Note: the PDK is modified. The flow below ran on ASAP7 with modified .lib files, in which the cells' delays, pin capacitances and power were randomly rescaled. The results are therefore not those of the original ASAP7. The other PDK files (.lef, .gds, wire RC) are unchanged.

===== config.mk =====
export PLATFORM = asap7
export DESIGN_NAME = bf16_add_operand_stage
export DESIGN_NICKNAME = d
export VERILOG_FILES = /design/src/rtl/bf16_pkg.sv /design/src/rtl/bf16_classify.sv /design/src/rtl/bf16_add_operand_stage.sv
export SDC_FILE = /design/constraint.sdc
export NUM_CORES = 1
export LEC_CHECK = 0
export ABC_AREA = 1
export BC_NLDM_LIB_FILES = /design/modified/asap7sc7p5t_AO_RVT_FF_nldm_211120.lib /design/modified/asap7sc7p5t_INVBUF_RVT_FF_nldm_220122.lib /design/modified/asap7sc7p5t_OA_RVT_FF_nldm_211120.lib /design/modified/asap7sc7p5t_SIMPLE_RVT_FF_nldm_211120.lib /design/modified/asap7sc7p5t_SEQ_RVT_FF_nldm_220123.lib
export BUFFER_PORTS_ARGS = -buffer_cell BUFx2_ASAP7_75t_R
export CORE_MARGIN = 1.2
export CORE_UTILIZATION = 35
export CORNER = BC
export CTS_CLUSTER_DIAMETER = 10
export CTS_CLUSTER_SIZE = 16
export DETAILED_ROUTE_END_ITERATION = 8
export PLACE_DENSITY_LB_ADDON = 0.3
export SETUP_SLACK_MARGIN = 10.0
export SLEW_MARGIN = 20
export SYNTH_ARGS = -nofsm -noshare
export SYNTH_HDL_FRONTEND = slang
export SYNTH_SLANG_ARGS = --single-unit
export TNS_END_PERCENT = 10

===== constraint.sdc =====
# times in ps, capacitances in fF
create_clock -name clk -period 380 [get_ports clk]
set_input_delay 19 -clock clk [delete_from_list [all_inputs] [get_ports clk]]
set_output_delay 19 -clock clk [all_outputs]
set_load 10 [all_outputs]

===== src/rtl/bf16_pkg.sv =====
// bf16_pkg
// Shared definitions for the bf16 adder operand path.
//   BF16_E / BF16_M  : exponent and stored-mantissa widths of a bf16 word
//   BF16_CANON_NAN   : canonical quiet NaN produced for invalid operations
//   bf16_op_t        : unpacked operand {s, e, m}
//   skid_state_t     : occupancy of the 2-entry skid buffer
package bf16_pkg;

    localparam int BF16_E = 8;
    localparam int BF16_M = 7;

    localparam logic [BF16_E+BF16_M:0] BF16_CANON_NAN = 16'h7FC0;

    typedef struct packed {
        logic              s;
        logic [BF16_E-1:0] e;
        logic [BF16_M-1:0] m;
    } bf16_op_t;

    typedef enum logic [1:0] {
        EMPTY = 2'd0,
        ONE   = 2'd1,
        FULL  = 2'd2
    } skid_state_t;

endpackage


===== src/rtl/bf16_classify.sv =====
// bf16_classify
// Combinational decode of one raw bf16 word.
// Ports:
//   word    : raw operand {s, e, m}
//   s, e, m : unpacked fields; m is forced to 0 when e == 0 (subnormal flush)
//   is_zero : exact zero (e == 0, m == 0)
//   is_sub  : subnormal (e == 0, m != 0), flushed to signed zero
//   is_inf  : e all-ones, m == 0
//   is_nan  : e all-ones, m != 0
module bf16_classify #(
    parameter int E = 8,
    parameter int M = 7
) (
    input  logic [E+M:0] word,
    output logic         s,
    output logic [E-1:0] e,
    output logic [M-1:0] m,
    output logic         is_zero,
    output logic         is_sub,
    output logic         is_inf,
    output logic         is_nan
);

    logic         exp_zero_s;
    logic         exp_ones_s;
    logic         man_zero_s;

    assign exp_zero_s = (word[E+M-1:M] == {E{1'b0}});
    assign exp_ones_s = (word[E+M-1:M] == {E{1'b1}});
    assign man_zero_s = (word[M-1:0] == {M{1'b0}});

    assign s       = word[E+M];
    assign e       = word[E+M-1:M];
    // Subnormals lose their mantissa so they read as signed zero downstream.
    assign m       = exp_zero_s ? {M{1'b0}} : word[M-1:0];

    assign is_zero = exp_zero_s & man_zero_s;
    assign is_sub  = exp_zero_s & ~man_zero_s;
    assign is_inf  = exp_ones_s & man_zero_s;
    assign is_nan  = exp_ones_s & ~man_zero_s;

endmodule


===== src/rtl/bf16_add_operand_stage.sv =====
// bf16_add_operand_stage
// Registered valid/ready operand stage in front of the combinational bf16
// adder. Each accepted pair is unpacked, subnormals flushed to signed zero,
// and stored in a 2-entry skid buffer so ready_o is a pure flop output.
// Optional feature macro: BF16_SPECIAL_BYP_EN -- when defined, zero/inf/NaN
// operand combinations are resolved here and the replacement result travels
// with its pair (byp_*); otherwise byp_* are constant 0.
// Ports:
//   clk, nreset          : clock, asynchronous active-low reset
//   valid_i/ready_o      : upstream handshake, a_i/b_i raw operands
//   valid_o/ready_i      : downstream handshake toward the adder
//   sa_o..mb_o           : unpacked, flushed operand fields
//   byp_o, byp_s_o/e/m_o : special-case flag and replacement result
module bf16_add_operand_stage
    import bf16_pkg::*;
#(
    parameter int E = BF16_E,
    parameter int M = BF16_M
) (
    input  logic         clk,
    input  logic         nreset,
    input  logic         valid_i,
    output logic         ready_o,
    input  logic [E+M:0] a_i,
    input  logic [E+M:0] b_i,
    output logic         valid_o,
    input  logic         ready_i,
    output logic         sa_o,
    output logic         sb_o,
    output logic [E-1:0] ea_o,
    output logic [E-1:0] eb_o,
    output logic [M-1:0] ma_o,
    output logic [M-1:0] mb_o,
    output logic         byp_o,
    output logic         byp_s_o,
    output logic [E-1:0] byp_e_o,
    output logic [M-1:0] byp_m_o
);

    localparam int W  = 1 + E + M;
    localparam int DW = 2 * W;

    skid_state_t   state_r;
    logic          valid_r;
    logic          ready_r;
    logic [DW-1:0] main_r;
    logic [DW-1:0] skid_r;

    logic          a_sign_s, b_sign_s;
    logic [E-1:0]  a_exp_s,  b_exp_s;
    logic [M-1:0]  a_man_s,  b_man_s;
    logic          a_zero_s, b_zero_s;
    logic          a_sub_s,  b_sub_s;
    logic          a_inf_s,  b_inf_s;
    logic          a_nan_s,  b_nan_s;

    logic          in_xfer_s;
    logic          out_xfer_s;
    logic          load_main_s;
    logic          move_skid_s;
    logic          load_skid_s;
    logic [DW-1:0] data_new_s;

    bf16_classify #(.E(E), .M(M)) u_class_a (
        .word    (a_i),
        .s       (a_sign_s),
        .e       (a_exp_s),
        .m       (a_man_s),
        .is_zero (a_zero_s),
        .is_sub  (a_sub_s),
        .is_inf  (a_inf_s),
        .is_nan  (a_nan_s)
    );

    bf16_classify #(.E(E), .M(M)) u_class_b (
        .word    (b_i),
        .s       (b_sign_s),
        .e       (b_exp_s),
        .m       (b_man_s),
        .is_zero (b_zero_s),
        .is_sub  (b_sub_s),
        .is_inf  (b_inf_s),
        .is_nan  (b_nan_s)
    );

    assign data_new_s = {a_sign_s, a_exp_s, a_man_s, b_sign_s, b_exp_s, b_man_s};

    assign in_xfer_s   = valid_i & ready_r;
    assign out_xfer_s  = valid_r & ready_i;
    // ready_r is low in FULL, so in_xfer_s never fires there.
    assign load_main_s = in_xfer_s & ((state_r == EMPTY) | ((state_r == ONE) & out_xfer_s));
    assign load_skid_s = in_xfer_s & (state_r == ONE) & ~out_xfer_s;
    assign move_skid_s = out_xfer_s & (state_r == FULL);

    // Skid occupancy FSM with registered valid/ready.
    always_ff @(posedge clk or negedge nreset) begin
        if (!nreset) begin
            state_r <= EMPTY;
            valid_r <= 1'b0;
            ready_r <= 1'b0;
        end else begin
            case (state_r)
                EMPTY: begin
                    ready_r <= 1'b1;
                    if (in_xfer_s) begin
                        state_r <= ONE;
                        valid_r <= 1'b1;
                    end else begin
                        valid_r <= 1'b0;
                    end
                end
                ONE: begin
                    if (in_xfer_s && !out_xfer_s) begin
                        state_r <= FULL;
                        valid_r <= 1'b1;
                        ready_r <= 1'b0;
                    end else if (!in_xfer_s && out_xfer_s) begin
                        state_r <= EMPTY;
                        valid_r <= 1'b0;
                        ready_r <= 1'b1;
                    end else begin
                        valid_r <= 1'b1;
                        ready_r <= 1'b1;
                    end
                end
                FULL: begin
                    valid_r <= 1'b1;
                    if (out_xfer_s) begin
                        state_r <= ONE;
                        ready_r <= 1'b1;
                    end else begin
                        ready_r <= 1'b0;
                    end
                end
                default: begin
                    state_r <= EMPTY;
                    valid_r <= 1'b0;
                    ready_r <= 1'b1;
                end
            endcase
        end
    end

    // Operand data for the main and skid entries.
    always_ff @(posedge clk or negedge nreset) begin
        if (!nreset) begin
            main_r <= {DW{1'b0}};
            skid_r <= {DW{1'b0}};
        end else begin
            if (load_main_s) begin
                main_r <= data_new_s;
            end else if (move_skid_s) begin
                main_r <= skid_r;
            end
            if (load_skid_s) begin
                skid_r <= data_new_s;
            end
        end
    end

    assign valid_o = valid_r;
    assign ready_o = ready_r;
    assign {sa_o, ea_o, ma_o, sb_o, eb_o, mb_o} = main_r;

`ifdef BF16_SPECIAL_BYP_EN
    localparam logic [W-1:0] CANON_NAN = {1'b0, {E{1'b1}}, 1'b1, {(M-1){1'b0}}};

    logic          byp_new_s;
    logic [W-1:0]  byp_word_s;
    logic          a_fz_s, b_fz_s;
    logic          byp_main_r, byp_skid_r;
    logic [W-1:0]  byp_res_main_r, byp_res_skid_r;

    // Subnormals count as zero once flushed.
    assign a_fz_s = a_zero_s | a_sub_s;
    assign b_fz_s = b_zero_s | b_sub_s;

    // Special-operand resolution in priority order.
    always_comb begin
        byp_new_s  = 1'b0;
        byp_word_s = {W{1'b0}};
        if (a_nan_s || b_nan_s) begin
            byp_new_s  = 1'b1;
            byp_word_s = CANON_NAN;
        end else if (a_inf_s && b_inf_s && (a_sign_s != b_sign_s)) begin
            byp_new_s  = 1'b1;
            byp_word_s = CANON_NAN;
        end else if (a_inf_s) begin
            byp_new_s  = 1'b1;
            byp_word_s = {a_sign_s, a_exp_s, a_man_s};
        end else if (b_inf_s) begin
            byp_new_s  = 1'b1;
            byp_word_s = {b_sign_s, b_exp_s, b_man_s};
        end else if (a_fz_s && b_fz_s) begin
            // Round-toward-zero: the sum is -0 only when both are -0.
            byp_new_s  = 1'b1;
            byp_word_s = {a_sign_s & b_sign_s, {E{1'b0}}, {M{1'b0}}};
        end else if (a_fz_s) begin
            byp_new_s  = 1'b1;
            byp_word_s = {b_sign_s, b_exp_s, b_man_s};
        end else if (b_fz_s) begin
            byp_new_s  = 1'b1;
            byp_word_s = {a_sign_s, a_exp_s, a_man_s};
        end else begin
            byp_new_s  = 1'b0;
            byp_word_s = {W{1'b0}};
        end
    end

    // Bypass result follows its pair through main/skid.
    always_ff @(posedge clk or negedge nreset) begin
        if (!nreset) begin
            byp_main_r     <= 1'b0;
            byp_skid_r     <= 1'b0;
            byp_res_main_r <= {W{1'b0}};
            byp_res_skid_r <= {W{1'b0}};
        end else begin
            if (load_main_s) begin
                byp_main_r     <= byp_new_s;
                byp_res_main_r <= byp_word_s;
            end else if (move_skid_s) begin
                byp_main_r     <= byp_skid_r;
                byp_res_main_r <= byp_res_skid_r;
            end
            if (load_skid_s) begin
                byp_skid_r     <= byp_new_s;
                byp_res_skid_r <= byp_word_s;
            end
        end
    end

    assign byp_o = byp_main_r;
    assign {byp_s_o, byp_e_o, byp_m_o} = byp_res_main_r;
`else
    // Classification flags only feed the bypass logic; collected here so the
    // default build carries no dangling nets.
    logic unused_class_s;
    assign unused_class_s = ^{a_zero_s, a_sub_s, a_inf_s, a_nan_s,
                              b_zero_s, b_sub_s, b_inf_s, b_nan_s};

    assign byp_o   = 1'b0;
    assign byp_s_o = 1'b0;
    assign byp_e_o = {E{1'b0}};
    assign byp_m_o = {M{1'b0}};
`endif

endmodule


===== asap7_excerpts/config.mk =====
# Excerpt of asap7/config.mk
# The design's config.mk overrides what is set with ?=.
export DONT_USE_CELLS          = *x1p*_ASAP7* *xp*_ASAP7*
export DONT_USE_CELLS          += SDF* ICG*
export MIN_ROUTING_LAYER       ?= M2
export MIN_CLK_ROUTING_LAYER   ?= M4
export MAX_ROUTING_LAYER       ?= M7

===== asap7_excerpts/tech.lef =====
# Excerpt of asap7/lef/asap7_tech_1x_201209.lef
LAYER M2
  TYPE ROUTING ;
  DIRECTION HORIZONTAL ;
  WIDTH 0.018 ;
  PITCH 0.045 0.036 ;
END M2
LAYER M3
  TYPE ROUTING ;
  DIRECTION VERTICAL ;
  PITCH 0.036 ;
  WIDTH 0.018 ;
END M3
LAYER M4
  TYPE ROUTING ;
  DIRECTION HORIZONTAL ;
  PITCH 0.048 ;
  WIDTH 0.024 ;
END M4
LAYER M5
  TYPE ROUTING ;
  DIRECTION VERTICAL ;
  PITCH 0.048 ;
  WIDTH 0.024 ;
END M5
LAYER M6
  TYPE ROUTING ;
  DIRECTION HORIZONTAL ;
  PITCH 0.064 ;
  WIDTH 0.032 ;
END M6
LAYER M7
  TYPE ROUTING ;
  DIRECTION VERTICAL ;
  PITCH 0.064 ;
  WIDTH 0.032 ;
  TYPE ROUTING ;
  DIRECTION VERTICAL ;
END M7
# Excerpt of asap7/lef/asap7sc7p5t_28_R_1x_220121a.lef
SITE asap7sc7p5t
  CLASS CORE ;
  SIZE 0.054 BY 0.270 ;
END asap7sc7p5t

===== asap7_excerpts/setRC.tcl =====
# Excerpt of asap7/setRC.tcl
# Resistance in kohm and capacitance in fF, per um of wire. Final timing uses extracted values instead.
set_layer_rc -layer M2 -resistance 4.62311E-02 -capacitance 1.84542E-01
set_layer_rc -layer M3 -resistance 3.63251E-02 -capacitance 1.53955E-01
set_layer_rc -layer M4 -resistance 2.03083E-02 -capacitance 1.89434E-01
set_layer_rc -layer M5 -resistance 1.93005E-02 -capacitance 1.71593E-01
set_layer_rc -layer M6 -resistance 1.18619E-02 -capacitance 1.76146E-01
set_layer_rc -layer M7 -resistance 1.25311E-02 -capacitance 1.47030E-01
set_wire_rc -signal -resistance 3.23151E-02 -capacitance 1.73323E-01
set_wire_rc -clock -resistance 5.13971E-02 -capacitance 1.44549E-01

===== asap7_excerpts/modified/cells.lib =====
/* modified .lib: these are not the original PDK's values */
/* Excerpt of the modified library that the flow read. Cells: for some kinds of gate, the type with
   the most instances after synthesis (run 1). It also covers part of the worst setup path after
   layout (run 1). Delay tables are given for some arcs of that path, cut to the rows and columns
   near its slews and loads. Where several tables fit an arc's edges, the slowest sets its delay;
   tables that set no delay on this path are left out. The other tables are samples, cut to their
   first index points. All files have the units and conditions of the first. Other cells, attributes
   and tables are omitted. */
/* /design/modified/asap7sc7p5t_AO_RVT_FF_nldm_211120.lib (modified) */
library (asap7sc7p5t_AO_RVT_FF_nldm_211120) {
  delay_model : table_lookup;
  capacitive_load_unit (1,ff);
  leakage_power_unit : "1pW";
  time_unit : "1ps";
  voltage_unit : "1V";
  nom_voltage : 0.77;
  lu_table_template (delay_template_7x7_x1) {
    variable_1 : input_net_transition;
    variable_2 : total_output_net_capacitance;
  }
  cell (AOI21x1_ASAP7_75t_R) {
    area : 0.11664;
    pin (Y) {
      direction : output;
      function : "(!A1 * !B) + (!A2 * !B)";
      max_capacitance : 23.04;
      timing () {
        related_pin : "B";
        timing_sense : negative_unate;
        timing_type : combinational;
        when : "(A1 * !A2)";
        cell_rise (delay_template_7x7_x1) {
          index_1 ("20, 40");
          index_2 ("1.44, 2.88");
          values ( \
            "10.391, 13.4113", \
            "13.3657, 17.3222" \
          );
        }
      }
    }
    pin (A1) {
      direction : input;
      capacitance : 1.01663;
    }
    pin (A2) {
      direction : input;
      capacitance : 0.893611;
    }
    pin (B) {
      direction : input;
      capacitance : 1.01813;
    }
  }
  cell (AOI22x1_ASAP7_75t_R) {
    area : 0.1458;
    leakage_power () {
      value : 73.6218;
    }
    pin (Y) {
      direction : output;
      function : "(!A1 * !B1) + (!A1 * !B2) + (!A2 * !B1) + (!A2 * !B2)";
      max_capacitance : 46.08;
    }
    pin (A1) {
      direction : input;
      capacitance : 0.983106;
    }
    pin (A2) {
      direction : input;
      capacitance : 1.09467;
    }
    pin (B1) {
      direction : input;
      capacitance : 0.904616;
    }
    pin (B2) {
      direction : input;
      capacitance : 1.02382;
    }
  }
}
/* /design/modified/asap7sc7p5t_INVBUF_RVT_FF_nldm_220122.lib (modified) */
library (asap7sc7p5t_INVBUF_RVT_FF_nldm_211120) {
  lu_table_template (delay_template_7x7_x1) {
    variable_1 : input_net_transition;
    variable_2 : total_output_net_capacitance;
  }
  cell (BUFx2_ASAP7_75t_R) {
    area : 0.0729;
    leakage_power () {
      value : 40.8799;
    }
    pin (Y) {
      direction : output;
      function : "A";
      max_capacitance : 92.16;
    }
    pin (A) {
      direction : input;
      capacitance : 0.490486;
    }
  }
  cell (BUFx3_ASAP7_75t_R) {
    area : 0.08748;
    pin (Y) {
      direction : output;
      function : "A";
      max_capacitance : 92.16;
      timing () {
        related_pin : "A";
        timing_sense : positive_unate;
        timing_type : combinational;
        cell_fall (delay_template_7x7_x1) {
          index_1 ("5, 10");
          index_2 ("23.04, 46.08, 92.16");
          values ( \
            "27.0346, 42.9628, 74.7353", \
            "28.4799, 44.4153, 76.183" \
          );
        }
      }
    }
    pin (A) {
      direction : input;
      capacitance : 0.589486;
    }
  }
  cell (INVx1_ASAP7_75t_R) {
    area : 0.04374;
    leakage_power () {
      value : 13.6988;
    }
    pin (Y) {
      direction : output;
      function : "!A";
      max_capacitance : 46.08;
      timing () {
        related_pin : "A";
        timing_sense : negative_unate;
        timing_type : combinational;
        cell_rise (delay_template_7x7_x1) {
          index_1 ("5, 10");
          index_2 ("0.72, 1.44");
          values ( \
            "5.0451, 6.96343", \
            "6.48081, 8.59696" \
          );
        }
      }
    }
    pin (A) {
      direction : input;
      capacitance : 0.567484;
    }
  }
}
/* /design/modified/asap7sc7p5t_OA_RVT_FF_nldm_211120.lib (modified) */
library (asap7sc7p5t_OA_RVT_FF_nldm_211120) {
  lu_table_template (delay_template_7x7_x1) {
    variable_1 : input_net_transition;
    variable_2 : total_output_net_capacitance;
  }
  power_lut_template (power_template_7x7_x1) {
    variable_1 : input_transition_time;
    variable_2 : total_output_net_capacitance;
  }
  cell (OA21x2_ASAP7_75t_R) {
    area : 0.10206;
    leakage_power () {
      value : 59.1965;
    }
    pin (Y) {
      direction : output;
      function : "(A1 * B) + (A2 * B)";
      max_capacitance : 92.16;
      timing () {
        related_pin : "A1";
        timing_sense : positive_unate;
        timing_type : combinational;
        cell_rise (delay_template_7x7_x1) {
          index_1 ("5, 10, 20");
          index_2 ("1.44, 2.88, 5.76");
          values ( \
            "11.9929, 13.9333, 17.2571", \
            "13.1135, 15.0544, 18.3756", \
            "15.262, 17.1829, 20.4974" \
          );
        }
      }
      internal_power () {
        related_pin : "B";
        when : "(!A1 * A2)";
        rise_power (power_template_7x7_x1) {
          index_1 ("5, 10, 20");
          index_2 ("1.44, 2.88");
          values ( \
            "0.212256, 0.222079", \
            "0.206488, 0.215659", \
            "0.201839, 0.208402" \
          );
        }
      }
    }
    pin (A1) {
      direction : input;
      capacitance : 0.562705;
    }
    pin (A2) {
      direction : input;
      capacitance : 0.590126;
    }
    pin (B) {
      direction : input;
      capacitance : 0.579052;
    }
  }
}
/* /design/modified/asap7sc7p5t_SIMPLE_RVT_FF_nldm_211120.lib (modified) */
library (asap7sc7p5t_SIMPLE_RVT_FF_nldm_250407) {
  lu_table_template (delay_template_7x7) {
    variable_1 : input_net_transition;
    variable_2 : total_output_net_capacitance;
  }
  power_lut_template (power_template_7x7) {
    variable_1 : input_transition_time;
    variable_2 : total_output_net_capacitance;
  }
  cell (MAJx2_ASAP7_75t_R) {
    area : 0.13122;
    cell_leakage_power : 111.202;
    leakage_power () {
      value : 111.202;
    }
    pin (Y) {
      direction : output;
      function : "(A * B) + (A * C) + (B * C)";
      max_capacitance : 92.16;
      timing () {
        related_pin : "A";
        timing_sense : positive_unate;
        timing_type : combinational;
        cell_rise (delay_template_7x7) {
          index_1 ("5, 10");
          index_2 ("1.44, 2.88, 5.76");
          values ( \
            "9.04273, 10.4418, 12.8351", \
            "9.82865, 11.2255, 13.613" \
          );
        }
      }
    }
    pin (A) {
      direction : input;
      capacitance : 0.646887;
    }
    pin (B) {
      direction : input;
      capacitance : 1.22569;
    }
    pin (C) {
      direction : input;
      capacitance : 1.05552;
    }
  }
  cell (NAND2x1_ASAP7_75t_R) {
    area : 0.08748;
    cell_leakage_power : 61.3392;
    leakage_power () {
      value : 61.3392;
    }
    pin (Y) {
      direction : output;
      function : "(!A) + (!B)";
      max_capacitance : 46.08;
      timing () {
        related_pin : "A";
        timing_sense : negative_unate;
        timing_type : combinational;
        cell_rise (delay_template_7x7) {
          index_1 ("10, 20");
          index_2 ("0.72, 1.44");
          values ( \
            "6.01215, 7.30125", \
            "7.86835, 9.40218" \
          );
        }
      }
      internal_power () {
        related_pin : "B";
        rise_power (power_template_7x7) {
          index_1 ("5, 10, 20");
          index_2 ("0.72, 1.44");
          values ( \
            "0.385898, 0.421911", \
            "0.351962, 0.383207", \
            "0.339964, 0.358656" \
          );
        }
      }
    }
    pin (A) {
      direction : input;
      capacitance : 1.07898;
    }
    pin (B) {
      direction : input;
      capacitance : 1.08055;
    }
  }
  cell (NOR2x1_ASAP7_75t_R) {
    area : 0.08748;
    cell_leakage_power : 28.8999;
    leakage_power () {
      value : 28.8999;
    }
    pin (Y) {
      direction : output;
      function : "(!A * !B)";
      max_capacitance : 46.08;
      timing () {
        related_pin : "A";
        timing_sense : negative_unate;
        timing_type : combinational;
        cell_fall (delay_template_7x7) {
          index_1 ("10, 20, 40");
          index_2 ("0.72, 1.44, 2.88");
          values ( \
            "6.1017, 7.39915, 9.89323", \
            "7.75332, 9.39802, 12.1564", \
            "9.98035, 12.1447, 15.7296" \
          );
        }
      }
    }
    pin (A) {
      direction : input;
      capacitance : 0.893341;
    }
    pin (B) {
      direction : input;
      capacitance : 0.905436;
    }
  }
  cell (NOR2x2_ASAP7_75t_R) {
    area : 0.1458;
    pin (Y) {
      direction : output;
      function : "(!A * !B)";
      max_capacitance : 92.16;
      timing () {
        related_pin : "B";
        timing_sense : negative_unate;
        timing_type : combinational;
        cell_rise (delay_template_7x7) {
          index_1 ("80, 160");
          index_2 ("23.04, 46.08");
          values ( \
            "41.637, 63.4372", \
            "54.3364, 81.2887" \
          );
        }
      }
    }
    pin (A) {
      direction : input;
      capacitance : 1.72881;
    }
    pin (B) {
      direction : input;
      capacitance : 1.8258;
    }
  }
  cell (TIEHIx1_ASAP7_75t_R) {
    area : 0.04374;
    cell_leakage_power : 0.717822;
    leakage_power () {
      value : 0.717822;
    }
    pin (H) {
      direction : output;
      function : "1";
    }
  }
  cell (XNOR2x2_ASAP7_75t_R) {
    area : 0.16038;
    cell_leakage_power : 92.619;
    leakage_power () {
      value : 92.619;
    }
    pin (Y) {
      direction : output;
      function : "(A * B) + (!A * !B)";
      max_capacitance : 92.16;
      timing () {
        related_pin : "A";
        timing_sense : non_unate;
        timing_type : combinational;
        cell_rise (delay_template_7x7) {
          index_1 ("5, 10, 20");
          index_2 ("1.44, 2.88");
          values ( \
            "15.5515, 17.252", \
            "16.418, 18.1226", \
            "17.9347, 19.6371" \
          );
        }
      }
    }
    pin (A) {
      direction : input;
      capacitance : 1.14717;
    }
    pin (B) {
      direction : input;
      capacitance : 1.0752;
    }
  }
}
/* /design/modified/asap7sc7p5t_SEQ_RVT_FF_nldm_220123.lib (modified) */
library (asap7sc7p5t_SEQ_RVT_FF_nldm_220123) {
  lu_table_template (delay_template_7x7) {
    variable_1 : input_net_transition;
    variable_2 : total_output_net_capacitance;
  }
  power_lut_template (passive_power_template_7x1) {
    variable_1 : input_transition_time;
  }
  cell (DFFASRHQNx1_ASAP7_75t_R) {
    area : 0.37908;
    leakage_power () {
      value : 146.817;
    }
    pin (QN) {
      direction : output;
      function : "IQN";
      max_capacitance : 46.08;
      timing () {
        related_pin : "CLK";
        timing_sense : non_unate;
        timing_type : rising_edge;
        cell_fall (delay_template_7x7) {
          index_1 ("5, 10, 20, 40");
          index_2 ("2.88, 5.76, 11.52");
          values ( \
            "42.5485, 51.3148, 65.4524", \
            "43.948, 52.7117, 66.8487", \
            "46.5002, 55.2643, 69.3989", \
            "50.2654, 59.0366, 73.1798" \
          );
        }
      }
    }
    pin (CLK) {
      direction : input;
      capacitance : 0.568562;
      internal_power () {
        when : "(!D * !RESETN * !SETN * !QN)";
        rise_power (passive_power_template_7x1) {
          index_1 ("5, 10");
          values ( \
            "0.411435, 0.405482" \
          );
        }
      }
    }
    pin (D) {
      direction : input;
      capacitance : 0.704475;
    }
    pin (RESETN) {
      direction : input;
      capacitance : 0.907287;
    }
    pin (SETN) {
      direction : input;
      capacitance : 1.31584;
    }
    ff (IQN,IQNN) {
      clear : "!SETN";
      clocked_on : "CLK";
      next_state : "!D";
      preset : "!RESETN";
    }
  }
}

(results with the modified .lib)
After elaboration in Yosys (flattened, before gate mapping) --
Index checks and enable logic that the tools add are counted.
Word-level totals: bits in registers 68, bits of input ports 36, word-level logic and storage cells 44
Operators by class: equal/unequal tests 5, muxes and demuxes 16, bitwise logic cells 9, reductions and logical operators 9
Operators by type and width (number):
- $mux 32 | 2
- $logic_not 8->1 | 2
- $mux 7 | 2
- $mux 2 | 4
- $and 1x1->1 | 7
- $pmux 2 s3 | 1
- $mux 1 | 5
- $ne 2x2->1 const B | 2
- $ne 3x1->1 const B | 1
- $pmux 1 s3 | 1
- $reduce_and 3->1 | 1
- $eq 2x1->1 const B | 1
- $eq 2x2->1 const B | 1
- $logic_and 1x1->1 | 2
- $logic_not 1->1 | 2
- $logic_not 2->1 | 1
- $pmux 1 s2 | 1
- $reduce_bool 2->1 | 1
- $not 1->1 | 1
- $or 1x1->1 | 1

Depth between registers and ports, before layout --
Gate-level depths: netlist (run 1).
word-level depth 6, depth in mapped cells 8, depth with buffers taken out 6

Cells and area by module --
From an unflattened synthesis (run 1), not the netlist that was laid out.
Second synthesis, totals: cells, all modules 529, area total of the unflattened synthesis 68.147 um2
Modules (own cells, without submodules):
- bf16_add_operand_stage | times used 1, cells an instance 423, area an instance 59.399 um2, sequential area each 25.777 um2
- bf16_classify | times used 2, cells an instance 53, area an instance 4.374 um2, sequential area each 0.000 um2

Worst setup path after synthesis (run 1) --
No wires, ideal clock.
kind reg-to-reg, start reg ready_r, in the netlist ready_o, end reg skid_r[16], setup time 13.2 ps, data arrival time 130.7 ps, data required time 366.8 ps, slack 236.1 ps, cell stages (with the launch flop) 9, period minus slack after synthesis 143.9 ps, cell sequence DFFASRHQNx1 -> INVx2 -> NAND2x1 -> NOR2x1 -> NAND2x1 -> BUFx3 -> BUFx3 -> NAND2x1 -> OA21x2
Between the ends: longest elaborated chain between the ends 3
RTL lines:
- start, declared | line bf16_add_operand_stage.sv:45 | logic ready_r;
- start signal, assigned | line bf16_add_operand_stage.sv:100 | ready_r <= 1'b0;
- start signal, assigned | line bf16_add_operand_stage.sv:104 | ready_r <= 1'b1;
- start signal, assigned | line bf16_add_operand_stage.sv:116 | ready_r <= 1'b0;
- $and 1x1->1 | line bf16_add_operand_stage.sv:88 | assign in_xfer_s = valid_i & ready_r;
- $and 1x1->1 (2 in series) | line bf16_add_operand_stage.sv:92 | assign load_skid_s = in_xfer_s & (state_r == ONE) & ~out_xfer_s;
- end signal, assigned | line bf16_add_operand_stage.sv:148 | skid_r <= {DW{1'b0}};
- end signal, assigned | line bf16_add_operand_stage.sv:156 | skid_r <= data_new_s;
- end, declared | line bf16_add_operand_stage.sv:47 | logic [DW-1:0] skid_r;
No other way between the ends. A chain may end at the register's enable or synchronous reset.

Worst setup path after layout (run 1) --
start reg state_r[0], end reg main_r[27]
Between the ends: longest elaborated chain between the ends 5
RTL lines:
- start, declared | line bf16_add_operand_stage.sv:43 | skid_state_t state_r;
- start signal, assigned | line bf16_add_operand_stage.sv:98 | state_r <= EMPTY;
- start signal, assigned | line bf16_add_operand_stage.sv:106 | state_r <= ONE;
- start signal, assigned | line bf16_add_operand_stage.sv:114 | state_r <= FULL;
- $eq 2x1->1 | line bf16_add_operand_stage.sv:91 | assign load_main_s = in_xfer_s & ((state_r == EMPTY) | ((state_r == ONE) & out_xfer_s));
- $and 1x1->1 | line bf16_add_operand_stage.sv:91
- $or 1x1->1 | line bf16_add_operand_stage.sv:91
- $and 1x1->1 | line bf16_add_operand_stage.sv:91
- $mux 32 or $reduce_bool 2->1 (tied branches)
- end signal, assigned | line bf16_add_operand_stage.sv:147 | main_r <= {DW{1'b0}};
- end signal, assigned | line bf16_add_operand_stage.sv:151 | main_r <= data_new_s;
- end signal, assigned | line bf16_add_operand_stage.sv:153 | main_r <= skid_r;
- end, declared | line bf16_add_operand_stage.sv:46 | logic [DW-1:0] main_r;
Several ways; a longest one is shown, not always the timed one.

Use of the excerpt's cells after synthesis (run 1) --
Cells by type:
- NAND2x1 | number 103, area 9.010 um2
- DFFASRHQNx1 | number 68, area 25.777 um2
- INVx1 | number 66, area 2.887 um2
- OA21x2 | number 33, area 3.368 um2
- NOR2x1 | number 26, area 2.274 um2
- BUFx2 | number 26, area 1.895 um2
- AOI22x1 | number 18, area 2.624 um2
- AOI21x1 | number 15, area 1.750 um2
- BUFx3 | number 4, area 0.350 um2
- NOR2x2 | number 2, area 0.292 um2
- XNOR2x2 | number 1, area 0.160 um2
- MAJx2 | number 1, area 0.131 um2
- TIEHIx1 | number 1, area 0.044 um2
- types not in the excerpt (9) | number 26, area 3.630 um2
- all cells | number 390, area 54.194 um2

Worst setup path after layout (run 1), arc by arc --
With extracted wires. A load is pins plus wire; the timer also models wire resistance, so a delay can differ from the table's value at that load.
Start of the path: kind reg-to-reg, launch clock arrival 40.9 ps
Arcs:
- DFFASRHQNx1 | pins CLK->QN, edge in and out rise->fall, wire delay to the input 0.0 ps, input slew 14.7 ps, fanout 4, output load 5.30 fF, cell delay 52.1 ps, output arrival 93.0 ps
- AOI21x1 | pins B->Y, edge in and out fall->rise, wire delay to the input 0.6 ps, input slew 36.9 ps, fanout 3, output load 2.86 fF, cell delay 16.6 ps, output arrival 110.1 ps
- NOR2x1 | pins A->Y, edge in and out rise->fall, wire delay to the input 0.2 ps, input slew 21.0 ps, fanout 1, output load 0.65 fF, cell delay 7.7 ps, output arrival 118.0 ps
- BUFx3 | pins A->Y, edge in and out fall->fall, wire delay to the input 0.1 ps, input slew 7.9 ps, fanout 33, output load 41.40 fF, cell delay 32.3 ps, output arrival 150.4 ps
- NOR2x2 | pins B->Y, edge in and out fall->rise, wire delay to the input 13.5 ps, input slew 82.5 ps, fanout 32, output load 39.07 fF, cell delay 55.0 ps, output arrival 218.8 ps
- NAND2x1 | pins B->Y, edge in and out rise->fall, wire delay to the input 5.7 ps, input slew 97.7 ps, fanout 1, output load 1.07 fF, cell delay 8.2 ps, output arrival 232.7 ps
- NAND2x1 | pins A->Y, edge in and out fall->rise, wire delay to the input 0.1 ps, input slew 13.5 ps, fanout 1, output load 0.94 fF, cell delay 7.1 ps, output arrival 239.8 ps
End of the path: data arrival time 240.0 ps, data required time 408.0 ps, slack 168.1 ps

(results with the modified .lib)
==> results of run 1 <==
-- cells in the final DEF (no fill, tap or decap), drive strengths merged --
cell type	netlist	final
AOI22	18	18
NOR2	28	28
INV	69	73
BUF	34	141
MAJ	1	1
TIEHI	1	68
TIELO	1	17
NOR3	14	14
NAND3	1	1
NAND2	105	105
OA22	1	1
OA21	33	33
DFFASRHQN	68	68
AOI21	15	15
XNOR2	1	1
-- state kept, by name (all words and copies together), names as in the netlist --
signal	cells
state_r	2
ready_o	1
skid_r	32
valid_o	1
main_r	32
-- final cells by class --
type | count | area (um2) | share of cell area, %
clock buffer | 11 | 1.39 | 2.00
clock inverter | 4 | 0.233 | 0.336
inverter | 69 | 3.08 | 4.44
multi-input combinational | 217 | 22.5 | 32.4
sequential | 68 | 25.8 | 37.2
tap | 90 | 2.62 | 3.79
tie | 85 | 3.72 | 5.36
timing repair buffer | 130 | 10.1 | 14.5
-- power groups by stage --
| stage | logic [mW] | registers (mW) | clock network (mW) |
|---|---|---|---|
| 2_1_floorplan | 0.805 | 0.649 | 0 |
| 3_3_place_gp | 0.918 | 0.659 | 0 |
| 3_5_place_dp | 0.925 | 0.660 | 0 |
| 4_1_cts | 0.942 | 0.651 | 0.222 |
| 5_1_grt | 0.980 | 0.657 | 0.231 |
| 6_report | 0.940 | 0.649 | 0.218 |
-- critical path, stage by stage (launching register included) --
cell	delay, ps
DFFASRHQNx1_ASAP7_75t_R	52
AOI21x1_ASAP7_75t_R	17
NOR2x1_ASAP7_75t_R	8
BUFx3_ASAP7_75t_R	32
NOR2x2_ASAP7_75t_R	55
NAND2x1_ASAP7_75t_R	8
NAND2x1_ASAP7_75t_R	7
-- logic make-up after synthesis --
kind of cell | after synthesis | share of synthesized area [%]
DFF | 68 | 47.6
xor gates and xnor gates | 1 | 0.296
AOI/OAI and AO/OA | 67 | 14.6
buffers and inverters | 103 | 10.8
adders and majority gates | 1 | 0.242
and+or+nand+nor | 148 | 26.3
other | 2 | 0.161
-- worst max-delay path by stage --
stage | from | slack, ps | end | cells past startpoint
2_1_floorplan | ready_o | 236 | skid_r[16] | 8
3_3_place_gp | state_r[1] | 178 | skid_r[27] | 5
3_5_place_dp | state_r[0] | 174 | main_r[0] | 6
4_1_cts | state_r[0] | 172 | main_r[27] | 6
5_1_grt | state_r[1] | 159 | skid_r[15] | 5
6_report | state_r[0] | 168 | main_r[27] | 6
-- layer usage --
metal  vias to the layer above  track usage [%]
M4                          52             2.74
M5                           0             2.19
M7                           -                0
M3                         182             11.5
M6                           0                0
M2                        2009             13.9
M1                        1464                -
==> summary.md, run 1 <==
| Metric | Value |
|---|---|
| DP Area | `62.9 um2` |
| Setup repair after global routing missed its margin | `false` |
| Design internal power | `1.07 mW` |
| Detailed-route wire length per cell | `1.57 um` |
| Clock input transition at the sequential cells of the worst setup and hold paths | `between 15 and 20 ps` |
| Net total in the final layout | `616` |
| Overflow left after global routing | `0` |
| Synth cell types | `22` |
| Worst hold margin | `5.13 ps` |
| Width of the chip | `roughly 15 um` |
| Number of failing setup endpoints in the final timing report | `0` |
| Residual antenna-violating net count after detailed routing | `0` |
| Ratio of cells with drive above 1 in the final layout | `roughly a third` |
| Largest cells by area after synthesis | `DFFASRHQNx1_ASAP7_75t_R, NAND2x1_ASAP7_75t_R, OA21x2_ASAP7_75t_R, INVx1_ASAP7_75t_R, AOI22x1_ASAP7_75t_R` |
| Cell type contributing the most total cell area after synthesis | `DFFASRHQNx1_ASAP7_75t_R` |
| Sum of routed wire segments on M2 | `435 um` |
| Setup slack on the worst flop-to-flop path | `168 ps` |
| Cts repair resizes | `0` |
| Maximum buffer depth of the clock tree | `2` |
| Clock group share of total power | `between 10% and 20%` |
| Number of port buffers | `between 60 and 70` |
| Post-synthesis register bit count | `68` |
| Via count | `3707` |
| Site Rows | `45` |
| Wire length of the first global-routing pass | `1780 um` |
| Reg-to-reg endpoint | `main_r[27]` |
| Portion of the clock cycle consumed by the worst path in the final layout | `55.8%` |
| Gate power share | `a little over half` |
| Number of clock buffers inserted by TritonCTS | `9` |
| CP Data Arrival Time | `240 ps` |
| Worst Path Class, Setup | `flip-flop to flip-flop` |
| Async set-reset flop share out of synthesis | `100%` |
| Min-Delay Path Class | `input pin to asynchronous set/reset pin` |
| Most frequent cell after synthesis | `NAND2x1_ASAP7_75t_R` |
| Total detailed-routing wirelength | `around 1100 um` |
| Length of routed M3 wiring | `494 um` |
| Initial core utilization | `a little over a third` |
| Sequential group share of total power | `35.9%` |
| Largest net degree at the start of global routing | `69` |
| Post-synthesis to final-layout area growth | `27.9%` |
| Design area | `69.3 um2` |
| Placer's final routability congestion estimate | `0.512` |
| Main synth FF type | `DFFASRHQNx1_ASAP7_75t_R` |
| Final standard cell count with taps included and fillers excluded | `674` |
| Setup Slack @ Placement | `174 ps` |
| Status | `completed` |
| Net Sw Power | `0.740 mW` |
| CP required | `408 ps` |
| Final worst setup slack | `between 150 and 200 ps` |
| Number of cells traversed by the worst register-to-register path | `6` |
| Top Layer Used | `M5` |
| Source-to-sink clock delay at the later pin of the worst-skew pair | `41 ps` |
| Mapped Cells | `390` |
| Final clock skew | `2.40 ps` |
| Power per unit of standard cell area | `26100 mW/mm2` |
| Static leakage power | `21.5 nW` |
| Floorplan core area | `150 um2` |
| Inserted Diodes | `0` |
| CTS tree | `done` |
| Max-slew violation count | `0` |
| Warning count from the yosys run | `1` |
| Kind of start point of the critical path | `flip-flop` |
| Library cell used as clock root buffer | `BUFx4_ASAP7_75t_R` |
| # DRC | `0` |
| Number of detailed-routing iterations run before antenna repair | `2` |
| Max-slew headroom at the worst pin | `48.8%` |
| Endpoints failing hold | `0` |
| Startpoint of the worst-slack reg-to-reg timing path | `state_r[0]` |
| Sequential area share after synthesis | `47.6%` |
| Max rail drop VDD | `3.95 mV` |
| Max capacitance violation total | `0` |
| First DRT Iteration DRCs | `37` |
| Min cycle time layout | `212 ps` |
| # H-tree levels | `3` |
| Critical Path End Type | `flip-flop` |
| Cell area after technology mapping | `54.2 um2` |
| Drt via density | `5.50` |
| Overall track demand over capacity in global routing | `6.18%` |
| Total Power Consumption | `1.81 mW` |
| Slew at the pin closest to its max-slew limit | `164 ps` |
| Peak fanout along the critical path | `33` |
| Number of clock sinks | `approximately 70` |
| Top achievable clock speed | `between 4000 and 5000 MHz` |
| Post-cts hold buffer count | `53` |
| Overall die height | `~15 um` |
| Fill cell instance count of the final layout | `slightly above 800` |
| Die area | `220 um2` |
| Post-detailed-placement half-perimeter wirelength | `715 um` |
| Number of global-route vias before repair | `3685` |
| Post-route core utilization | `46.1%` |
| Number of setup buffers added after CTS | `0` |
| Placed instance count | `600` |
| Boundary pin count | `a little under 90` |
| Sw Ratio | `41.0%` |
| Most common library cells after synthesis | `NAND2x1_ASAP7_75t_R, DFFASRHQNx1_ASAP7_75t_R, INVx1_ASAP7_75t_R` |
| Final-layout setup total negative slack | `0 ps` |
| Average cell area after synthesis | `~0.14 um2` |
| Yosys top cell area share | `between 40% and 50%` |
| M4 routed WL | `82 um` |
No activity file was read; power rests on OpenSTA's default activity.
==> run 2: changes to the inputs <==
Settings changed: ABC_AREA 1 to 0.
Clock period 380 ps to 180 ps, I/O delays scaled along.
(results with the modified .lib)
==> run 2 against run 1 <==
  * Cell count shrank 7.4%
  * Routed wire length increased by 4.9%
  * Power up 100%
  * Count of clock-buffer cells in the layout up 1
  * First-iteration DRC count up 97%
  * Largest cell class unchanged
==> summary.md, run 2 <==
| Metric | Value |
|---|---|
| Status | `completed (unchanged)` |
| Portion of the clock cycle consumed by the worst path in the final layout | `85.3% (was 55.8%)` |
| # DRC | `0 (unchanged)` |
| Slowest cell on the critical path | `DFFASRHQNx1_ASAP7_75t_R (was NOR2x2_ASAP7_75t_R)` |
| Synth cell types | `22 (unchanged)` |
| Sequential area share after synthesis | `54.2% (was 47.6%)` |
| Setup repair after global routing missed its margin | `false (unchanged)` |
| Floorplan core area | `131 um2 (was 150 um2)` |
| Via count | `3826 (was 3707)` |
| Detailed-route wire length per cell | `1.77 um (was 1.57 um)` |
| Max-slew headroom at the worst pin | `77.5% (was 48.8%)` |
| Cell type contributing the most total cell area after synthesis | `DFFASRHQNx1_ASAP7_75t_R (unchanged)` |
| Max rail drop VDD | `11.7 mV (was 3.95 mV)` |
| Most common cell after layout, fill and taps aside | `BUFx2_ASAP7_75t_R (unchanged)` |
| Yosys top cell area share | `54.2% (was 47.6%)` |
| CTS tree | `done (unchanged)` |
| Placer's final routability congestion estimate | `0.551 (was 0.512)` |
| Number of failing setup endpoints in the final timing report | `0 (unchanged)` |
| Static leakage power | `15.7 nW (was 21.5 nW)` |
| CP Data Arrival Time | `182 ps (was 240 ps)` |
| Most common library cells after synthesis | `DFFASRHQNx1_ASAP7_75t_R, INVx1_ASAP7_75t_R, AO21x1_ASAP7_75t_R (was NAND2x1_ASAP7_75t_R, DFFASRHQNx1_ASAP7_75t_R, INVx1_ASAP7_75t_R)` |
| Power per unit of standard cell area | `56800 mW/mm2 (was 26100 mW/mm2)` |
| Critical Path End Type | `flip-flop (unchanged)` |
| Library cell used as clock root buffer | `BUFx4_ASAP7_75t_R (unchanged)` |
| Die area | `197 um2 (was 220 um2)` |
| # H-tree levels | `3 (unchanged)` |
| Largest cells by area after synthesis | `DFFASRHQNx1_ASAP7_75t_R, AO21x1_ASAP7_75t_R, INVx1_ASAP7_75t_R, BUFx2_ASAP7_75t_R, AND4x2_ASAP7_75t_R (was DFFASRHQNx1_ASAP7_75t_R, NAND2x1_ASAP7_75t_R, OA21x2_ASAP7_75t_R, INVx1_ASAP7_75t_R, AOI22x1_ASAP7_75t_R)` |
| Clock input transition at the sequential cells of the worst setup and hold paths | `15 ps (about the same)` |
| Top achievable clock speed | `6520 MHz (was 4720 MHz)` |
| Overflow left after global routing | `0 (unchanged)` |
| Number of global-route vias before repair | `3678 (was 3685)` |
| Cell area after technology mapping | `47.5 um2 (was 54.2 um2)` |
| Post-cts hold buffer count | `73 (was 53)` |
| Cts repair resizes | `0 (unchanged)` |
| Number of port buffers | `69 (unchanged)` |
| Residual antenna-violating net count after detailed routing | `0 (unchanged)` |
| Average cell area after synthesis | `0.144 um2 (was 0.139 um2)` |
| Highest cell delay on the worst timing path | `38 ps (was 55 ps)` |
| Drt via density | `6.13 (was 5.50)` |
| Leading cell types in the layout, fill and taps excluded | `BUFx2_ASAP7_75t_R, INVx1_ASAP7_75t_R, DFFASRHQNx1_ASAP7_75t_R, TIEHIx1_ASAP7_75t_R, AO21x1_ASAP7_75t_R (was BUFx2_ASAP7_75t_R, NAND2x1_ASAP7_75t_R, INVx1_ASAP7_75t_R, DFFASRHQNx1_ASAP7_75t_R, TIEHIx1_ASAP7_75t_R)` |
| Post-route core utilization | `48.8% (was 46.1%)` |
| Critical Path, Cell by Cell | `INVx2, AND3x1, BUFx6f, AO21x1, OA21x2, BUFx2 (was AOI21x1, NOR2x1, BUFx3, NOR2x2, NAND2x1, NAND2x1)` |
| CP required | `209 ps (was 408 ps)` |
| Width of the chip | `14.1 um (was 14.8 um)` |
| Number of clock sinks | `68 (unchanged)` |
| Final clock skew | `2.01 ps (was 2.40 ps)` |
| Ratio of cells with drive above 1 in the final layout | `37.2% (was 31.8%)` |
| Peak fanout along the critical path | `53 (was 33)` |
| Warning count from the yosys run | `1 (unchanged)` |
| Max capacitance violation total | `0 (unchanged)` |
| Net total in the final layout | `571 (was 616)` |
| Number of setup buffers added after CTS | `0 (unchanged)` |
| Main synth FF type | `DFFASRHQNx1_ASAP7_75t_R (unchanged)` |
| Number of detailed-routing iterations run before antenna repair | `4 (was 2)` |
| Boundary pin count | `87 (unchanged)` |
| Overall die height | `14.1 um (was 14.8 um)` |
| Min cycle time layout | `153 ps (was 212 ps)` |
| Kind of start point of the critical path | `flip-flop (unchanged)` |
| Most frequent cell after synthesis | `DFFASRHQNx1_ASAP7_75t_R (was NAND2x1_ASAP7_75t_R)` |
| Wire length of the first global-routing pass | `1800 um (was 1780 um)` |
| Max-slew violation count | `0 (unchanged)` |
| Source-to-sink clock delay at the later pin of the worst-skew pair | `40 ps (was 41 ps)` |
| Largest net degree at the start of global routing | `54 (was 69)` |
| Post-detailed-placement half-perimeter wirelength | `738 um (was 715 um)` |
| Site Rows | `42 (was 45)` |
| Largest registers | `main_r: 32 flops, skid_r: 32 flops, state_r: 2 flops (unchanged)` |
| Maximum buffer depth of the clock tree | `2 (unchanged)` |
| Async set-reset flop share out of synthesis | `100% (unchanged)` |
| Mapped Cells | `329 (was 390)` |
| Endpoints failing hold | `0 (unchanged)` |
| Total detailed-routing wirelength | `1110 um (was 1060 um)` |
| Post-synthesis register bit count | `68 (unchanged)` |
| Final-layout setup total negative slack | `0 ps (unchanged)` |
| Worst Path Class, Setup | `flip-flop to flip-flop (unchanged)` |
| First DRT Iteration DRCs | `73 (was 37)` |
| Number of clock buffers inserted by TritonCTS | `9 (unchanged)` |
| Overall track demand over capacity in global routing | `7.11% (was 6.18%)` |
| Worst hold margin | `4.47 ps (was 5.13 ps)` |
| Initial core utilization | `36.3% (was 36.1%)` |
| Min-Delay Path Class | `input pin to flip-flop (was input pin to asynchronous set/reset pin)` |
| Inserted Diodes | `0 (unchanged)` |
| Slew at the pin closest to its max-slew limit | `71.9 ps (was 164 ps)` |
| Post-synthesis to final-layout area growth | `34.6% (was 27.9%)` |
[run 2: cell types whose count changed in the layout (fill, tap and decap cells not counted), sizes merged, moves of 25 or more]
cell	delta
AND4	+29
AO21	+54
BUF	+25
NAND2	-102
NOR2	-28
OA21	-30
[run 2: path summary, 6_finish.rpt]
check                           startpoint         end  slack [ps]  cells past startpoint
worst max-delay path               ready_o  skid_r[29]          27                      6
worst min-delay path               b_i[15]  skid_r[15]           4                      5
worst max register to register     ready_o  skid_r[29]          27                      6
worst min register to register  skid_r[27]  skid_r[27]          40                      2
max in group asynchronous           nreset  skid_r[18]         138                      5
min in group asynchronous           nreset   skid_r[8]          10                      5
[run 2: metrics by stage]
step,cells,setup slack [ps],power (mW),area [um2]
2_1_floorplan,412,15.2,2.80,51.1
5_1_grt,624,22.1,3.74,63.9
4_1_cts,624,29.4,3.64,63.9
3_3_place_gp,535,35.3,3.09,56.8
3_5_place_dp,535,32.4,3.10,56.8
6_report,624,26.5,3.63,63.9
[run 2: per-layer routing]
metal / routed length (um) / share of wire (%) / global-route usage [%]
M2: 428 / 39 / 15.7
M3: 515 / 47 / 13.6
M4: 120 / 11 / 3.67
M5: 42 / 3.8 / 2.06
M6: 0 / 0 / 0
M7: 0 / 0 / 0
[run 2: cells by family after synthesis]
| family | Yosys count | synth area share (%) |
|---|---|---|
| other | 2 | 0.184 |
| and+or+nand+nor | 57 | 12.2 |
| DFF | 68 | 54.2 |
| AOI/OAI and AO/OA | 92 | 20.2 |
| buffers and inverters | 110 | 13.1 |
[run 2: worst max-delay path: cells and delay by family (launching register included)]
kind	cells	cell delay, ps
AND/OR/NAND/NOR	1	21
flip-flops	1	38
buffers and inverters	3	43
AO/OA/AOI/OAI	2	26
[run 2: area by class of cell]
type	count	area, um2
Multi-Input combinational cell	149	15.4
Clock buffer	12	1.62
Fill cell	676	67.1
Timing Repair Buffer	154	11.8
Clock inverter	4	0.204
Sequential cell	68	25.8
Tie cell	85	3.72
Inverter	68	2.99
Tap cell	84	2.45
[run 2: power by group]
| part | leakage (nW) | switching [mW] | internal, mW |
|---|---|---|---|
| Combinational | 9.09 | 1.09 | 0.804 |
| Clock | 0.685 | 0.204 | 0.296 |
| Sequential | 5.96 | 0.0743 | 1.16 |
| Total | 15.7 | 1.37 | 2.26 |
==> run 3: changes to the inputs <==
Settings changed: SYNTH_HIERARCHICAL set to 1, SYNTH_MINIMUM_KEEP_SIZE set to 0.
(results with the modified .lib)
==> run 3 against run 2 <==
  * Cell count up 9.0%
  * Clock skew up 0.91 ps
  * Cell area up 15%
  * Power up 19%
  * Critical path depth down 1
  * Flip-flop and latch count unchanged
  * Utilization down 3.5 points
  * Critical path type unchanged
  * Largest cell class unchanged
==> summary.md, run 3 <==
| Metric | Value |
|---|---|
| Die area | `233 um2 (was 197 um2)` |
| Static leakage power | `17.3 nW (was 15.7 nW)` |
| Boundary pin count | `87 (unchanged)` |
| Post-route core utilization | `45.3% (was 48.8%)` |
| Most common cell after layout, fill and taps aside | `BUFx2_ASAP7_75t_R (unchanged)` |
| CP required | `209 ps (about the same)` |
| Final clock skew | `2.92 ps (was 2.01 ps)` |
| Wire length of the first global-routing pass | `2250 um (was 1800 um)` |
| Residual antenna-violating net count after detailed routing | `0 (unchanged)` |
| Cell area after technology mapping | `58.1 um2 (was 47.5 um2)` |
| Largest net degree at the start of global routing | `43 (was 54)` |
| Total Power Consumption | `4.30 mW (was 3.63 mW)` |
| Min-Delay Path Class | `input pin to flip-flop (unchanged)` |
| Final-layout setup total negative slack | `0 ps (unchanged)` |
| Overall die height | `15.3 um (was 14.1 um)` |
| Critical Path, Cell by Cell | `INVx3, AND3x2, BUFx6f, OA211x2, AO21x1 (was INVx2, AND3x1, BUFx6f, AO21x1, OA21x2, BUFx2)` |
| Highest cell delay on the worst timing path | `40 ps (was 38 ps)` |
| Final worst setup slack | `11.0 ps (was 26.5 ps)` |
| Kind of start point of the critical path | `flip-flop (unchanged)` |
| Design internal power | `2.57 mW (was 2.26 mW)` |
| Status | `completed (unchanged)` |
| Drt via density | `6.70 (was 6.13)` |
| Setup repair after global routing missed its margin | `false (unchanged)` |
| Slowest cell on the critical path | `DFFASRHQNx1_ASAP7_75t_R (unchanged)` |
| Max rail drop VDD | `14.3 mV (was 11.7 mV)` |
| Number of detailed-routing iterations run before antenna repair | `4 (unchanged)` |
| CTS tree | `done (unchanged)` |
| Average cell area after synthesis | `0.154 um2 (was 0.144 um2)` |
| Max-slew violation count | `0 (unchanged)` |
| Total buffers and inverters traversed by the critical path | `2 (was 3)` |
| Floorplan core area | `162 um2 (was 131 um2)` |
| CP delay by family, top | `flip-flops (was buffers and inverters)` |
| Source-to-sink clock delay at the later pin of the worst-skew pair | `41 ps (was 40 ps)` |
| Number of port buffers | `69 (unchanged)` |
| Mapped Cells | `377 (was 329)` |
| First DRT Iteration DRCs | `114 (was 73)` |
| Slew at the pin closest to its max-slew limit | `109 ps (was 71.9 ps)` |
| Largest registers | `main_r: 32 flops, skid_r: 32 flops, state_r: 2 flops (unchanged)` |
| Net Sw Power | `1.73 mW (was 1.37 mW)` |
| Net total in the final layout | `617 (was 571)` |
| Total detailed-routing wirelength | `1420 um (was 1110 um)` |
| Detailed-route wire length per cell | `2.08 um (was 1.77 um)` |
| Worst Path Class, Setup | `flip-flop to flip-flop (unchanged)` |
| Number of clock buffers inserted by TritonCTS | `9 (unchanged)` |
| Library cell used as clock root buffer | `BUFx4_ASAP7_75t_R (unchanged)` |
| Clock input transition at the sequential cells of the worst setup and hold paths | `17 ps (was 15 ps)` |
| # DRC | `0 (unchanged)` |
| Warning count from the yosys run | `34 (was 1)` |
| Site Rows | `47 (was 42)` |
| Max-slew headroom at the worst pin | `66.0% (was 77.5%)` |
| Width of the chip | `15.3 um (was 14.1 um)` |
| Maximum buffer depth of the clock tree | `2 (unchanged)` |
| Clock group share of total power | `10.3% (was 13.8%)` |
| Sw Ratio | `40.2% (was 37.6%)` |
| Placer's final routability congestion estimate | `0.527 (was 0.551)` |
| Portion of the clock cycle consumed by the worst path in the final layout | `93.9% (was 85.3%)` |
| Number of clock sinks | `68 (unchanged)` |
| Endpoints failing hold | `0 (unchanged)` |
| Setup Slack @ Placement | `34.9 ps (was 32.4 ps)` |
| Gate power share | `56.9% (was 52.1%)` |
| Number of failing setup endpoints in the final timing report | `0 (unchanged)` |
| Top achievable clock speed | `5920 MHz (was 6520 MHz)` |
| Overall track demand over capacity in global routing | `7.58% (was 7.11%)` |
| Leading cell types in the layout, fill and taps excluded | `BUFx2_ASAP7_75t_R, DFFASRHQNx1_ASAP7_75t_R, TIEHIx1_ASAP7_75t_R (was BUFx2_ASAP7_75t_R, INVx1_ASAP7_75t_R, DFFASRHQNx1_ASAP7_75t_R, TIEHIx1_ASAP7_75t_R, AO21x1_ASAP7_75t_R)` |
| Sequential group share of total power | `32.8% (was 34.1%)` |
| Ratio of cells with drive above 1 in the final layout | `43.5% (was 37.2%)` |
| # H-tree levels | `3 (unchanged)` |
| Via count | `4559 (was 3826)` |
| Power per unit of standard cell area | `58500 mW/mm2 (was 56800 mW/mm2)` |
| Post-detailed-placement half-perimeter wirelength | `890 um (was 738 um)` |
| Peak fanout along the critical path | `42 (was 53)` |
| Initial core utilization | `35.7% (was 36.3%)` |
| Critical Path End Type | `flip-flop (unchanged)` |
| Max capacitance violation total | `0 (unchanged)` |
| Number of global-route vias before repair | `4450 (was 3678)` |
| CP Data Arrival Time | `198 ps (was 182 ps)` |
| Inserted Diodes | `0 (unchanged)` |
| Min cycle time layout | `169 ps (was 153 ps)` |
| Overflow left after global routing | `0 (unchanged)` |
| Post-synthesis to final-layout area growth | `26.7% (was 34.6%)` |
[run 3: changes by cell type in the layout (fill, tap and decap cells not counted), moves of 27 or more]
cell / before / now
AOI221x1_ASAP7_75t_R: 0 / 32
AO21x2_ASAP7_75t_R: 0 / 30
AND5x1_ASAP7_75t_R: 0 / 32
INVx1_ASAP7_75t_R: 70 / 34
AOI21x1_ASAP7_75t_R: 2 / 33
BUFx2_ASAP7_75t_R: 142 / 169
[run 3: path summary, 6_finish.rpt]
kind	from	endpoint	slack (ps)	depth (start not counted)
max in group asynchronous	nreset	skid_r[25]	148	5
worst max-delay path	ready_o	state_r[0]	11	5
worst min-delay path	b_i[14]	main_r[14]	1	4
min in group asynchronous	nreset	main_r[19]	7	5
worst min register to register	skid_r[4]	skid_r[4]	40	2
worst max register to register	ready_o	state_r[0]	11	5
[run 3: what timing repair did]
item	CTS	global route
setup endpoints to repair	1	1
setup buffers	0	0
pin swaps	0	0
hold endpoints to repair	83	9
hold buffers	95	6
gates resized for setup	1	1
[run 3: worst min-delay path: cells and delay by family]
family	cells	cell delay, ps
AOI/OAI and AO/OA	1	12
buffers and inverters	3	33
[run 3: per-layer routing]
layer	global-route usage, %	routed length (um)
M2	16.5	518
M3	15.8	702
M4	2.87	156
M5	1.64	39
M6	0	0
M7	0	0
[run 3: area by class of cell]
class / instances / area (um2)
Fill cell: 876 / 88.8
Sequential cell: 68 / 25.8
Multi-Input combinational cell: 195 / 24.2
Timing Repair Buffer: 185 / 13.9
Tie cell: 85 / 3.72
Tap cell: 94 / 2.74
Inverter: 37 / 1.71
Clock buffer: 10 / 1.15
Clock inverter: 6 / 0.437
[run 3: power by group through the flow]
stage	registers, mW	logic [mW]	clock network, mW
floorplan	1.40	2.05	0
global placement	1.43	2.28	0
detailed placement	1.43	2.29	0
CTS	1.41	2.44	0.443
global route	1.43	2.53	0.460
finish	1.41	2.45	0.441
[run 3: per-stage QoR]
step                instance area (um2)  std cells  hold WS, ps
floorplan                          61.7        460        -6.38
global placement                   64.6        563         17.8
detailed placement                 64.6        563         18.1
CTS                                73.1        674       0.0122
global route                       73.6        680       0.0558
finish                             73.6        680         1.14
